==> src/rtl/pid_sched_if.sv <==
// pid_sched_if: heading-sample and wheel-speed bundle for the heading PID block.
//   master (heading source / test driver):
//     out moving, hdng_vld, dsrd_hdng[11:0], actl_hdng[11:0], frwrd_spd[10:0]
//     in  lft_spd[11:0], rght_spd[11:0], busy, pid_vld
//   slave (pid_sched): the same signals with the directions reversed.
interface pid_sched_if;
  logic               moving;
  logic               hdng_vld;
  logic signed [11:0] dsrd_hdng;
  logic signed [11:0] actl_hdng;
  logic        [10:0] frwrd_spd;
  logic signed [11:0] lft_spd;
  logic signed [11:0] rght_spd;
  logic               busy;
  logic               pid_vld;

  modport master (
    output moving, hdng_vld, dsrd_hdng, actl_hdng, frwrd_spd,
    input  lft_spd, rght_spd, busy, pid_vld
  );

  modport slave (
    input  moving, hdng_vld, dsrd_hdng, actl_hdng, frwrd_spd,
    output lft_spd, rght_spd, busy, pid_vld
  );
endinterface

==> src/rtl/pid_sched.sv <==
// pid_sched: sequenced heading PID controller with one shared 10x5 signed
// multiplier. A heading strobe in IDLE walks ERR -> MUL_P -> MUL_D -> SUM and
// the summed, scaled correction is added to / subtracted from the forward
// speed to give registered left/right wheel speeds.
// Ports:
//   clk    in  system clock, rising edge
//   rst_n  in  synchronous active-low reset
//   bus    pid_sched_if.slave: moving, hdng_vld, dsrd_hdng, actl_hdng,
//          frwrd_spd in; lft_spd, rght_spd, busy, pid_vld out
module pid_sched #(
  parameter logic signed [4:0] P_COEFF = 5'sh03,
  parameter logic signed [4:0] D_COEFF = 5'sh0E
) (
  input  logic        clk,
  input  logic        rst_n,
  pid_sched_if.slave  bus
);

  typedef enum logic [2:0] {IDLE, ERR, MUL_P, MUL_D, SUM} state_t;

  state_t state_q, state_d;

  logic               busy_q, busy_d;
  logic               pid_vld_q, pid_vld_d;
  // prev_err_q is written with err_sat in ERR, so during MUL_P it also
  // serves as the registered err_sat operand.
  logic signed [9:0]  prev_err_q, prev_err_d;
  logic signed [7:0]  diff_q, diff_d;
  logic signed [15:0] integ_q, integ_d;
  logic signed [13:0] p_term_q, p_term_d;
  logic signed [12:0] d_term_q, d_term_d;
  logic signed [11:0] lft_q, lft_d;
  logic signed [11:0] rght_q, rght_d;

  logic signed [11:0] err_c;
  logic signed [9:0]  err_sat_c;
  logic signed [10:0] err_ext_c, prev_ext_c;
  logic signed [7:0]  diff_c;
  logic signed [15:0] integ_add_c, integ_sum_c;
  logic               integ_ovf_c;
  logic signed [9:0]  mul_a_c;
  logic signed [4:0]  mul_b_c;
  logic signed [14:0] prod_c;
  logic               prod_unused;
  logic signed [11:0] i_term_c;
  logic signed [13:0] pid_sum_c;
  logic signed [10:0] pid_c;
  logic signed [12:0] fwd_c, pid_ext_c, lft_sum_c, rght_sum_c;

  function automatic logic signed [9:0] sat10(input logic signed [11:0] v);
    if (v > 12'sd511)       return 10'sd511;
    else if (v < -12'sd512) return -10'sd512;
    else                    return v[9:0];
  endfunction

  function automatic logic signed [7:0] sat8(input logic signed [10:0] v);
    if (v > 11'sd127)       return 8'sd127;
    else if (v < -11'sd128) return -8'sd128;
    else                    return v[7:0];
  endfunction

  function automatic logic signed [11:0] sat12(input logic signed [12:0] v);
    if (v > 13'sd2047)       return 12'sd2047;
    else if (v < -13'sd2048) return -12'sd2048;
    else                     return v[11:0];
  endfunction

  // ---- FSM next state: only IDLE waits; strobes elsewhere are dropped ----
  always_comb begin
    state_d = state_q;
    case (state_q)
      IDLE:    if (bus.hdng_vld) state_d = ERR;
      ERR:     state_d = MUL_P;
      MUL_P:   state_d = MUL_D;
      MUL_D:   state_d = SUM;
      SUM:     state_d = IDLE;
      default: state_d = IDLE;
    endcase
  end

  // ---- Error, derivative and integrator arithmetic ----
  always_comb begin
    err_c       = bus.actl_hdng - bus.dsrd_hdng;
    err_sat_c   = sat10(err_c);
    err_ext_c   = {err_sat_c[9], err_sat_c};
    prev_ext_c  = {prev_err_q[9], prev_err_q};
    diff_c      = sat8(err_ext_c - prev_ext_c);
    integ_add_c = {{6{err_sat_c[9]}}, err_sat_c};
    integ_sum_c = integ_q + integ_add_c;
    // Same-sign operands with a flipped result sign: keep the old value.
    integ_ovf_c = (integ_q[15] == integ_add_c[15]) &&
                  (integ_sum_c[15] != integ_q[15]);
  end

  // ---- Shared multiplier: operands selected by state ----
  always_comb begin
    if (state_q == MUL_D) begin
      mul_a_c = {{2{diff_q[7]}}, diff_q};
      mul_b_c = D_COEFF;
    end else begin
      mul_a_c = prev_err_q;
      mul_b_c = P_COEFF;
    end
    prod_c      = $signed({{5{mul_a_c[9]}}, mul_a_c}) *
                  $signed({{10{mul_b_c[4]}}, mul_b_c});
    prod_unused = prod_c[14];
  end

  // ---- Term sum, scaling and speed mix ----
  always_comb begin
    i_term_c   = integ_q[15:4];
    pid_sum_c  = p_term_q + {{2{i_term_c[11]}}, i_term_c} +
                 {d_term_q[12], d_term_q};
    // Dropping the low three bits of the signed sum is the >>> 3.
    pid_c      = pid_sum_c[13:3];
    fwd_c      = {2'b00, bus.frwrd_spd};
    pid_ext_c  = {{2{pid_c[10]}}, pid_c};
    lft_sum_c  = fwd_c + pid_ext_c;
    rght_sum_c = fwd_c - pid_ext_c;
  end

  // ---- Register next-state values ----
  always_comb begin
    busy_d     = (state_d != IDLE);
    pid_vld_d  = (state_d == SUM);
    prev_err_d = prev_err_q;
    diff_d     = diff_q;
    integ_d    = integ_q;
    p_term_d   = p_term_q;
    d_term_d   = d_term_q;
    lft_d      = lft_q;
    rght_d     = rght_q;
    case (state_q)
      ERR: begin
        prev_err_d = err_sat_c;
        diff_d     = diff_c;
        if (!integ_ovf_c) integ_d = integ_sum_c;
      end
      MUL_P: p_term_d = prod_c[13:0];
      MUL_D: d_term_d = prod_c[12:0];
      SUM: begin
        if (bus.moving) begin
          lft_d  = sat12(lft_sum_c);
          rght_d = sat12(rght_sum_c);
        end else begin
          lft_d  = '0;
          rght_d = '0;
        end
      end
      default: ;
    endcase
    // A stopped robot must not wind up the integrator, whatever the state.
    if (!bus.moving) integ_d = '0;
  end

  always_ff @(posedge clk) begin
    if (!rst_n) begin
      state_q    <= IDLE;
      busy_q     <= 1'b0;
      pid_vld_q  <= 1'b0;
      prev_err_q <= '0;
      diff_q     <= '0;
      integ_q    <= '0;
      p_term_q   <= '0;
      d_term_q   <= '0;
      lft_q      <= '0;
      rght_q     <= '0;
    end else begin
      state_q    <= state_d;
      busy_q     <= busy_d;
      pid_vld_q  <= pid_vld_d;
      prev_err_q <= prev_err_d;
      diff_q     <= diff_d;
      integ_q    <= integ_d;
      p_term_q   <= p_term_d;
      d_term_q   <= d_term_d;
      lft_q      <= lft_d;
      rght_q     <= rght_d;
    end
  end

  assign bus.lft_spd  = lft_q;
  assign bus.rght_spd = rght_q;
  assign bus.busy     = busy_q;
  assign bus.pid_vld  = pid_vld_q;

endmodule
==> src/flat_wrapper.sv <==
// flat-port wrapper written by rule: the top's interface ports become plain ports
module pid_sched_flat 
#(
  parameter logic signed [4:0] P_COEFF = 5'sh03,
  parameter logic signed [4:0] D_COEFF = 5'sh0E
)
  (clk, rst_n, bus_moving, bus_hdng_vld, bus_dsrd_hdng, bus_actl_hdng, bus_frwrd_spd, bus_lft_spd, bus_rght_spd, bus_busy, bus_pid_vld);
  pid_sched_if bus_i ();
  input  logic clk;
  input  logic rst_n;
  input wire logic [$bits(bus_i.moving)-1:0] bus_moving;
  input wire logic [$bits(bus_i.hdng_vld)-1:0] bus_hdng_vld;
  input wire logic [$bits(bus_i.dsrd_hdng)-1:0] bus_dsrd_hdng;
  input wire logic [$bits(bus_i.actl_hdng)-1:0] bus_actl_hdng;
  input wire logic [$bits(bus_i.frwrd_spd)-1:0] bus_frwrd_spd;
  output wire logic [$bits(bus_i.lft_spd)-1:0] bus_lft_spd;
  output wire logic [$bits(bus_i.rght_spd)-1:0] bus_rght_spd;
  output wire logic [$bits(bus_i.busy)-1:0] bus_busy;
  output wire logic [$bits(bus_i.pid_vld)-1:0] bus_pid_vld;
  assign bus_i.moving = bus_moving;
  assign bus_i.hdng_vld = bus_hdng_vld;
  assign bus_i.dsrd_hdng = bus_dsrd_hdng;
  assign bus_i.actl_hdng = bus_actl_hdng;
  assign bus_i.frwrd_spd = bus_frwrd_spd;
  assign bus_lft_spd = bus_i.lft_spd;
  assign bus_rght_spd = bus_i.rght_spd;
  assign bus_busy = bus_i.busy;
  assign bus_pid_vld = bus_i.pid_vld;
  pid_sched #(.P_COEFF(P_COEFF), .D_COEFF(D_COEFF)) u_core (.clk(clk), .rst_n(rst_n), .bus(bus_i));
endmodule
==> config.mk <==
export PLATFORM = asap7
export DESIGN_NAME = pid_sched_flat
export DESIGN_NICKNAME = d
export VERILOG_FILES = /design/src/rtl/pid_sched_if.sv /design/src/rtl/pid_sched.sv /design/src/flat_wrapper.sv
export SDC_FILE = /design/constraint.sdc
export NUM_CORES = 1
export LEC_CHECK = 0
export BUFFER_PORTS_ARGS = -buffer_cell BUFx2_ASAP7_75t_R
export CORE_MARGIN = 1
export CORE_UTILIZATION = 55
export CORNER = TC
export DETAILED_ROUTE_END_ITERATION = 10
export PLACE_DENSITY = 0.86
export SKIP_LAST_GASP = 1
export SLEW_MARGIN = 20
export SYNTH_ARGS = -nofsm -noshare
export SYNTH_HDL_FRONTEND = slang
export SYNTH_SLANG_ARGS = --single-unit
==> constraint.sdc <==
# times in ps, capacitances in fF
create_clock -name clk -period 866 [get_ports clk]
set_input_delay 129.9 -clock clk [delete_from_list [all_inputs] [get_ports clk]]
set_output_delay 129.9 -clock clk [all_outputs]
set_load 3 [all_outputs]
==> results of run 1 <==
==> worst register-to-register path: stages, from the launching register on <==
cell and delay, ps:
DFFHQNx1 73, INVx1 35, FAx1 83, INVx1 20
OR3x1 35, OAI21x1 13, FAx1 52, INVx1 31
FAx1 31, INVx1 21, OA21x2 23, AOI21x1 12
INVx1 11, MAJx2 29, FAx1 21, INVx1 17
FAx1 35, FAx1 28, INVx1 23, MAJx2 31
MAJx2 26, INVx1 10, MAJx2 30, NOR2x1 41
OR2x2 36, AO32x1 24
==> per-layer routing <==
layer | wire length (um) | part of all wire, %
M7 | 0 | 0
M6 | 0 | 0
M5 | 58 | 2.7
M4 | 203 | 9.3
M3 | 1170 | 54
M2 | 752 | 34
==> power breakdown <==
| group | internal [mW] | leakage (nW) | switching [mW] | total [mW] |
|---|---|---|---|---|
| Clock | 0.0346 | 2.52 | 0.0486 | 0.0833 |
| Sequential | 0.127 | 19.0 | 0.00907 | 0.136 |
| Combinational | 0.131 | 95.0 | 0.129 | 0.260 |
| Total | 0.292 | 116 | 0.187 | 0.480 |
==> cells in the mapped netlist (all sizes together) <==
master / instances
BUF: 55
AO221: 10
NOR3: 2
AO22: 4
AOI211: 5
AND3: 40
INV: 148
OA21: 88
OR4: 10
AO32: 8
AO222: 1
AND2: 42
DFFHQN: 86
MAJ: 45
NOR2: 38
OR3: 38
OR2: 26
XOR2: 26
AOI221: 3
OA211: 47
OA22: 3
FA: 37
AO21: 53
AO211: 2
OA31: 6
NAND3: 5
OAI22: 2
AOI21: 8
OAI21: 27
AOI22: 1
XNOR2: 74
NAND2: 51
AND5: 5
AO31: 5
AND4: 10
==> layout make-up <==
type,instances,share of cell area [%]
Clock buffer,10,1.05
Clock inverter,6,0.791
Inverter,148,5.03
Multi-Input combinational cell,722,66.3
Sequential cell,86,19.4
Tap cell,108,2.44
Timing Repair Buffer,80,4.97
==> per-stage QoR <==
| step | setup slack [ps] | instance area, um^2 |
|---|---|---|
| floorplan | 24.6 | 122 |
| global placement | 24.5 | 126 |
| detailed placement | 10.3 | 126 |
| CTS | 63.0 | 129 |
| global route | 30.9 | 129 |
| finish | 66.0 | 129 |
==> state kept, by name (all words and copies together), names as in the netlist <==
signal,count
u_core.p_term_q,12
u_core.diff_q,8
u_core.bus.busy,1
u_core.bus.rght_spd,12
u_core.prev_err_q,10
u_core.integ_q,16
u_core.state_q,3
u_core.d_term_q,12
u_core.bus.lft_spd,12
==> kinds of logic after synthesis <==
group	synth area share, %
flops	20.6
fa+ha+maj	11.1
simple gates	20.0
compound gates	26.0
buf+inv	9.06
xor+xnor	13.2
==> path summary, 6_finish.rpt <==
path | startpoint | endpoint | slack, ps | depth (start not counted)
setup / recovery | u_core.integ_q[7]$_SDFFE_PN0P_ | u_core.bus.lft_spd[3]$_SDFFE_PN0P_ | 66 | 25
hold reg to reg | u_core.d_term_q[0]$_SDFFE_PN0P_ | u_core.d_term_q[0]$_SDFFE_PN0P_ | 67 | 2
hold / removal | u_core.d_term_q[0]$_SDFFE_PN0P_ | u_core.d_term_q[0]$_SDFFE_PN0P_ | 67 | 2
setup reg to reg | u_core.integ_q[7]$_SDFFE_PN0P_ | u_core.bus.lft_spd[3]$_SDFFE_PN0P_ | 66 | 25
==> impl_metrics.ini, run 1 <==
[job]
drv_cap = 0

[clock_network]
cts_tree = done
clkTransAtPathRegs_ps = 29
cts_resized = 0
cts.path.max_buffers = 2
cts_setup_buffers = 0
clock_latency_ps = 68
clock_sinks = 86
htree_num_levels = 3
cts_buffers = 9
cts_root_buf = BUFx4
hold_buffers = 0

[pwr]
ir_drop_mv = 1.17
finalPower_mw = 0.480
p_leak_nw = 116
p_per_area_nw_per_um2 = 3720

[worst_setup_path]
end_kind = register
critPathTopFamily = adder cells
path_max_fanout = 11
crit_required_ps = 923
critPathArrivalTime_ps = 857
cp_slowest_cell = FAx1
crit_path_max_incr_delay_ps = 82
crit_path_frequent_cell = INVx1
path_buf_inv = 8
path_class = register to register
cp-start-kind = register

[die]
start_util_pct = 56.4
die_h_um = 16.9
die_area_um2 = 285
row_count = 54
fp.dieW_um = 16.9
io_pins = 65
core-area_um2 = 216

[timing]
setup_tns_ps = 0
drv_slew = 0
slew_headroom_pct = 26.0
final-hold-violation-count = 0
max_freq_mhz = 1250
layout_min_cycle_time_ps = 800
setup_viol = 0
fin_hold_ws_ps = 67.2
rsz0062_at_grt = no
clock-skew-final_ps = 5.28
post-route-period-util_pct = 92.4
tightest_slew_ps = 237

[route]
first_iter_violations = 236
wl_per_cell_um = 1.88
routed_wl_um = 2190
avgViaCountPerCell = 7.50
detail-route-antenna-nets = 0
via_count = 8698
drc = 0
drt_first_pass_iters = 4

[yosys]
ys_top_cells_by_area = DFFHQNx1 (21%), XNOR2x2 (9.4%), OA21x2 (7.4%)
ys_types = 46
synth_area_leader_cell = DFFHQNx1
syn_nets = 1087
synth_area_per_cell_um2 = 0.120
synth-seq-cells = 86
ys_warn_count = 1
synth_cells = 1011
syn_area_um2 = 122
yosysTopAreaCellShare_pct = 20.6
yosysSeqAreaShare_pct = 20.6

[cells_and_area]
final_common_cell = INVx1
area_growth_syn_to_layout_pct = 6.09
n_fill_cell = 1057
layout-drive-gt1-share_pct = 44.2
antenna_cells = 0
multi_input_area_um2 = 85.5
utilization_pct = 59.8
ff_latch_area_um2 = 25.1
stdcell_count = 1160
finalNetCount = 1123
layout_common_cells = INVx1 (147), OA21x2 (88), DFFHQNx1 (86), XNOR2x2 (71), BUFx2 (64)

[global_routing]
grt_first_pass_wirelength_um = 3590
grt.overflow.total = 0
grt_max_degree = 75
grt_use_m4_pct = 1.94
m3_usage_pct = 21.3
top_usage_layer = M3
grt_pass1_vias = 8049
gr-usage-all-layers_pct = 9.47
gr-usage-m2_pct = 19.8

[status]
outcome = finished clean

[hold_path]
hold_path_class = register to register

[placed_design]
dp_cells = 1142
dp_hpwl_um = 1730
io_buffers = 64
place_congestion = 0.585
Note: power is estimated with default switching activity, not from simulation.
==> inputs of run 2 (changes only) <==
--- a/config.mk
+++ b/config.mk
@@ -9,8 +9,10 @@
 export CORE_MARGIN = 1
 export CORE_UTILIZATION = 55
 export CORNER = TC
+export CTS_BUF_LIST = BUFx8_ASAP7_75t_R
 export DETAILED_ROUTE_END_ITERATION = 10
 export PLACE_DENSITY = 0.86
+export REMOVE_ABC_BUFFERS = 1
 export SKIP_LAST_GASP = 1
 export SLEW_MARGIN = 20
 export SYNTH_ARGS = -nofsm -noshare
==> impl_metrics.ini, run 2 (synthesis results as in run 1) <==
[route]
first_iter_violations = 210
detail-route-antenna-nets = 0
drc = 0
wl_per_cell_um = 1.80
avgViaCountPerCell = 7.32
via_count = 8481
routed_wl_um = 2090
drt_first_pass_iters = 4

[timing]
slew_headroom_pct = 27.4
tightest_slew_ps = 232
drv_slew = 0
setup_viol = 0
rsz0062_at_grt = no
clock-skew-final_ps = 3.34
final-hold-violation-count = 0
layout_min_cycle_time_ps = 809
fin_hold_ws_ps = 67.3
setup_tns_ps = 0
post-route-period-util_pct = 93.4
max_freq_mhz = 1240

[worst_setup_path]
crit_start = bus_dsrd_hdng[0]
path_max_fanout = 7
path_class = input port to register
crit_required_ps = 915
cp_slowest_cell = FAx1
end_kind = register
reg2reg_from = u_core.integ_q[7]$_SDFFE_PN0P_
crit_path_max_incr_delay_ps = 67
crit_path_frequent_cell = OR2x2
critPathArrivalTime_ps = 858
critPathTopFamily = compound AO/OA/AOI/OAI gates
path_buf_inv = 3
cp-start-kind = input port

[clock_network]
clock_latency_ps = 56
cts_root_buf = BUFx8
clkTransAtPathRegs_ps = 19
cts.path.max_buffers = 2
cts_resized = 0
hold_buffers = 0
cts_buffers = 9
cts_tree = done
clock_sinks = 86
htree_num_levels = 3
cts_setup_buffers = 0

[pwr]
ir_drop_mv = 1.32
power.share.sequential_pct = 28.2
power.internal_mw = 0.298
p_leak_nw = 116
comb_power_share_pct = 53.3
power_switching_mw = 0.186
p_per_area_nw_per_um2 = 3760
switching_share_pct = 38.4
power_frac_clock_pct = 18.5

[die]
fp.dieW_um = 16.9
die_h_um = 16.9
start_util_pct = 56.4
io_pins = 65
die_area_um2 = 285
row_count = 54
core-area_um2 = 216

[hold_path]
hold_path_class = register to register
hold_start = u_core.bus.lft_spd[9]$_SDFFE_PN0P_

[cells_and_area]
antenna_cells = 0
n_fill_cell = 1072
layout_common_cells = INVx1 (147), OA21x2 (88), DFFHQNx1 (86), XNOR2x2 (71), BUFx2 (65)
multi_input_area_um2 = 85.5
ff_latch_area_um2 = 25.1
final_common_cell = INVx1
layout-drive-gt1-share_pct = 44.1
finalNetCount = 1121
area_growth_syn_to_layout_pct = 5.73
largest_reg_flops = 16
top_register = u_core.integ_q

[placed_design]
dp_hpwl_um = 1670
place_congestion = 0.557
io_buffers = 64

[global_routing]
grt_pass1_vias = 7839
grt_first_pass_wirelength_um = 3460
gr-usage-all-layers_pct = 9.03
grt_max_degree = 75
grt.overflow.total = 0

[job]
drv_cap = 0

[status]
outcome = finished clean
[run 2: cell types whose count changed in the layout (fill, tap and decap cells not counted)]
cell / change
CKINVDCx6p67: -1
INVx6: +1
BUFx2: +1
INVx3: -2
INVx4: +3
BUFx3: -1
BUFx4: -9
BUFx16f: -1
BUFx10: -1
BUFx24: -1
BUFx8: +9
[run 2: path summary, 6_finish.rpt]
| path | endpoint | slack [ps] | cells past startpoint |
|---|---|---|---|
| worst max register to register | u_core.bus.lft_spd[3]$_SDFFE_PN0P_ | 61 | 25 |
| worst max-delay path | u_core.diff_q[1]$_SDFFE_PN0P_ | 57 | 25 |
| worst min register to register | u_core.bus.lft_spd[9]$_SDFFE_PN0P_ | 67 | 2 |
| worst min-delay path | u_core.bus.lft_spd[9]$_SDFFE_PN0P_ | 67 | 2 |
[run 2: area by class of cell]
| type | instances | area share, % |
|---|---|---|
| flip-flops and latches | 86 | 19.5 |
| well taps | 108 | 2.45 |
| clock buffers | 9 | 1.22 |
| clock inverters | 7 | 0.703 |
| repair buffers | 78 | 4.57 |
| multi-input cells | 722 | 66.5 |
| inverters | 148 | 5.05 |
[run 2: worst reg2reg max path, stage delays in order (launching register included)]
cell      delay (ps)
DFFHQNx1          71
INVx1             36
FAx1              84
INVx1             20
OR3x1             35
OAI21x1           13
FAx1              51
INVx1             32
FAx1              31
INVx1             21
OA21x2            23
AOI21x1           12
INVx1             11
MAJx2             30
FAx1              21
INVx1             18
FAx1              37
FAx1              29
INVx1             23
MAJx2             31
MAJx2             26
INVx1             10
MAJx2             30
NOR2x1            39
OR2x2             38
AO32x1            24
[run 2: routing by layer]
| layer | part of all wire [%] | wire, um | vias to the layer above | track usage [%] |
|---|---|---|---|---|
| M7 | 0 | 0 | - | 0 |
| M6 | 0 | 0 | 0 | 0 |
| M5 | 1.9 | 39 | 0 | 1.79 |
| M4 | 8.7 | 181 | 36 | 1.88 |
| M3 | 54 | 1120 | 398 | 20.3 |
| M2 | 36 | 744 | 4646 | 19.4 |
| M1 | - | - | 3401 | - |
[run 2: power by group through the flow]
stage,combinational (mW),clock [mW],sequential [mW]
4_1_cts,0.257,0.0905,0.136
3_3_place_gp,0.253,0,0.141
6_report,0.258,0.0895,0.136
2_1_floorplan,0.225,0,0.140
5_1_grt,0.269,0.0941,0.137
3_5_place_dp,0.257,0,0.141
[run 2: through the flow]
| stage | cells | total power [mW] | setup WS [ps] | utilization (%) | cell area (um^2) |
|---|---|---|---|---|---|
| floorplan | 956 | 0.365 | 5.20 | - | 117 |
| global placement | 1139 | 0.393 | 23.4 | 58.3 | 126 |
| detailed placement | 1142 | 0.398 | 7.69 | 58.5 | 126 |
| CTS | 1158 | 0.484 | 59.4 | 59.6 | 129 |
| global route | 1158 | 0.500 | 27.5 | 59.6 | 129 |
| finish | 1158 | 0.484 | 57.4 | 59.6 | 129 |
==> inputs of run 3 (changes only) <==
--- a/config.mk
+++ b/config.mk
@@ -5,16 +5,18 @@
 export SDC_FILE = /design/constraint.sdc
 export NUM_CORES = 1
 export LEC_CHECK = 0
+export ABC_AREA = 1
 export BUFFER_PORTS_ARGS = -buffer_cell BUFx2_ASAP7_75t_R
 export CORE_MARGIN = 1
-export CORE_UTILIZATION = 55
+export CORE_UTILIZATION = 50
 export CORNER = TC
 export CTS_BUF_LIST = BUFx8_ASAP7_75t_R
 export DETAILED_ROUTE_END_ITERATION = 10
-export PLACE_DENSITY = 0.86
+export PLACE_DENSITY = 0.8
 export REMOVE_ABC_BUFFERS = 1
 export SKIP_LAST_GASP = 1
 export SLEW_MARGIN = 20
 export SYNTH_ARGS = -nofsm -noshare
 export SYNTH_HDL_FRONTEND = slang
 export SYNTH_SLANG_ARGS = --single-unit
+export TNS_END_PERCENT = 10
==> impl_metrics.ini, run 3 <==
[clock_network]
cts_root_buf = BUFx8
clock_sinks = 86
cts_buffers = 9
cts.path.max_buffers = 2
htree_num_levels = 3
cts_resized = 0
clock_latency_ps = 56
cts_tree = done
clkTransAtPathRegs_ps = 18
hold_buffers = 0
cts_setup_buffers = 0

[yosys]
synthTopCellsByCount = INVx1 (209), NAND2x1 (120), NOR2x1 (110), OAI21x1 (97), AOI21x1 (90)
synthFlopType = DFFHQNx1
ys_types = 37
syn_area_um2 = 127
yosysSeqAreaShare_pct = 19.7
synth_area_leader_cell = DFFHQNx1
yosysTopAreaCellShare_pct = 19.7
ys_warn_count = 1
ys_top_cells_by_area = DFFHQNx1 (20%), XOR2x2 (8.9%), OAI21x1 (8.9%)
synth-seq-cells = 86
yosysMostFrequentCell = INVx1
synth_cells = 1123
synth_area_per_cell_um2 = 0.113
postSynth.asyncResetShare_pct = 0

[pwr]
p_per_area_nw_per_um2 = 3800
ir_drop_mv = 1.24
p_leak_nw = 115
finalPower_mw = 0.516

[global_routing]
grt_max_degree = 36
grt_first_pass_wirelength_um = 3660
grt.overflow.total = 0
grt_pass1_vias = 8283
gr-usage-all-layers_pct = 8.42

[worst_setup_path]
path_class = register to register
path_max_fanout = 11
cp-start-kind = register
crit_required_ps = 903
critPathArrivalTime_ps = 796
ff2ff_setup_slack_ps = 107
end_kind = register

[cells_and_area]
area_growth_syn_to_layout_pct = 6.61
top_register = u_core.integ_q
antenna_cells = 0
final_common_cell = INVx1
finalNetCount = 1249
layout_common_cells = INVx1 (208), NAND2x1 (120), NOR2x1 (110), OAI21x1 (97), AOI21x1 (90)
layout-drive-gt1-share_pct = 26.5
largest_reg_flops = 16

[timing]
layout_min_cycle_time_ps = 759
fin_hold_ws_ps = 61.3
setup_viol = 0
max_freq_mhz = 1320
rsz0062_at_grt = no
post-route-period-util_pct = 87.7
clock-skew-final_ps = 3.93
final-hold-violation-count = 0
tightest_slew_ps = 236
drv_slew = 0
slew_headroom_pct = 26.1
setup_tns_ps = 0

[route]
detail-route-antenna-nets = 0
avgViaCountPerCell = 6.61
drt_first_pass_iters = 4
drc = 0
via_count = 8547
first_iter_violations = 138
wl_per_cell_um = 1.66
routed_wl_um = 2150

[die]
row_count = 58
fp.dieW_um = 18.0
die_area_um2 = 322
core-area_um2 = 249
io_pins = 65
die_h_um = 18.0
start_util_pct = 51.2

[placed_design]
place_congestion = 0.559
dp_hpwl_um = 1820
io_buffers = 64

[status]
outcome = finished clean

[hold_path]
hold_path_class = register to register

[job]
drv_cap = 0
run 3: cell count changes in the layout (fill, tap and decap cells not counted), sizes merged, moves of 23 or more:
cell and change:
NOR2 +85, OA211 -43, OA21 -34, AOI21 +82, MAJ -34, AND3 -23, NAND2 +73, OR3 -31
OAI21 +70, XOR2 +45, INV +64, XNOR2 -53
run 3: area by class of cell:
type                    instances  area, um^2
fillers                      1256         113
multi-input cells             793        90.2
flip-flops and latches         86        25.1
inverters                     214        9.46
repair buffers                 69        5.10
well taps                     116        3.38
clock buffers                  12        2.10
clock inverters                 4       0.350
run 3: through the flow:
stage	cell area, um^2	cells	utilization (%)	setup WS (ps)
after floorplan	125	1093	-	97.0
after global placement	133	1278	53.6	70.0
after detailed placement	133	1278	53.6	46.7
after CTS	136	1294	54.6	103
after global routing	136	1294	54.6	73.2
final	136	1294	54.6	107
run 3: worst paths after layout:
kind                                   startpoint  cells past startpoint                                  to
setup / recovery   u_core.integ_q[7]$_SDFFE_PN0P_                     20  u_core.bus.lft_spd[2]$_SDFFE_PN0P_
hold / removal    u_core.p_term_q[0]$_SDFFE_PN0P_                      1     u_core.p_term_q[0]$_SDFFE_PN0P_
setup reg to reg   u_core.integ_q[7]$_SDFFE_PN0P_                     20  u_core.bus.lft_spd[2]$_SDFFE_PN0P_
hold reg to reg   u_core.p_term_q[0]$_SDFFE_PN0P_                      1     u_core.p_term_q[0]$_SDFFE_PN0P_
run 3: worst max-delay path, cell delays in order, from the launching register on:
cell,delay [ps]
DFFHQNx1,66
INVx1,31
FAx1,93
XOR2x2,48
NAND2x1,15
OA21x2,24
FAx1,48
INVx1,31
FAx1,30
INVx1,23
MAJx2,34
MAJx2,29
FAx1,21
INVx1,18
FAx1,37
FAx1,42
NOR3x1,29
NAND2x1,17
AOI21x1,58
OAI21x1,23
AOI21x1,16
run 3: cells by family after synthesis:
kind of cell               count (synthesis)  synth area share [%]
DFF                                       86                  19.7
xor gates and xnor gates                  92                  11.6
AOI/OAI and AO/OA                        322                  28.0
buffers and inverters                    244                  9.42
adders and majority gates                 48                  7.07
and+or+nand+nor                          331                  24.2
run 3: where the power goes:
part           switching (mW)  total [mW]  leakage [nW]  internal [mW]
registers             0.00661       0.134          19.0          0.128
clock network          0.0445      0.0937          3.27         0.0492
logic                   0.171       0.287          92.8          0.116
run 3: layer usage:
layer / global-route usage, % / routed length [um] / vias to the layer above
M7: 0 / 0 / -
M6: 0 / 0 / 0
M5: 1.69 / 38 / 0
M4: 1.77 / 176 / 35
M3: 17.9 / 1110 / 333
M2: 19.3 / 824 / 4625
M1: - / - / 3554
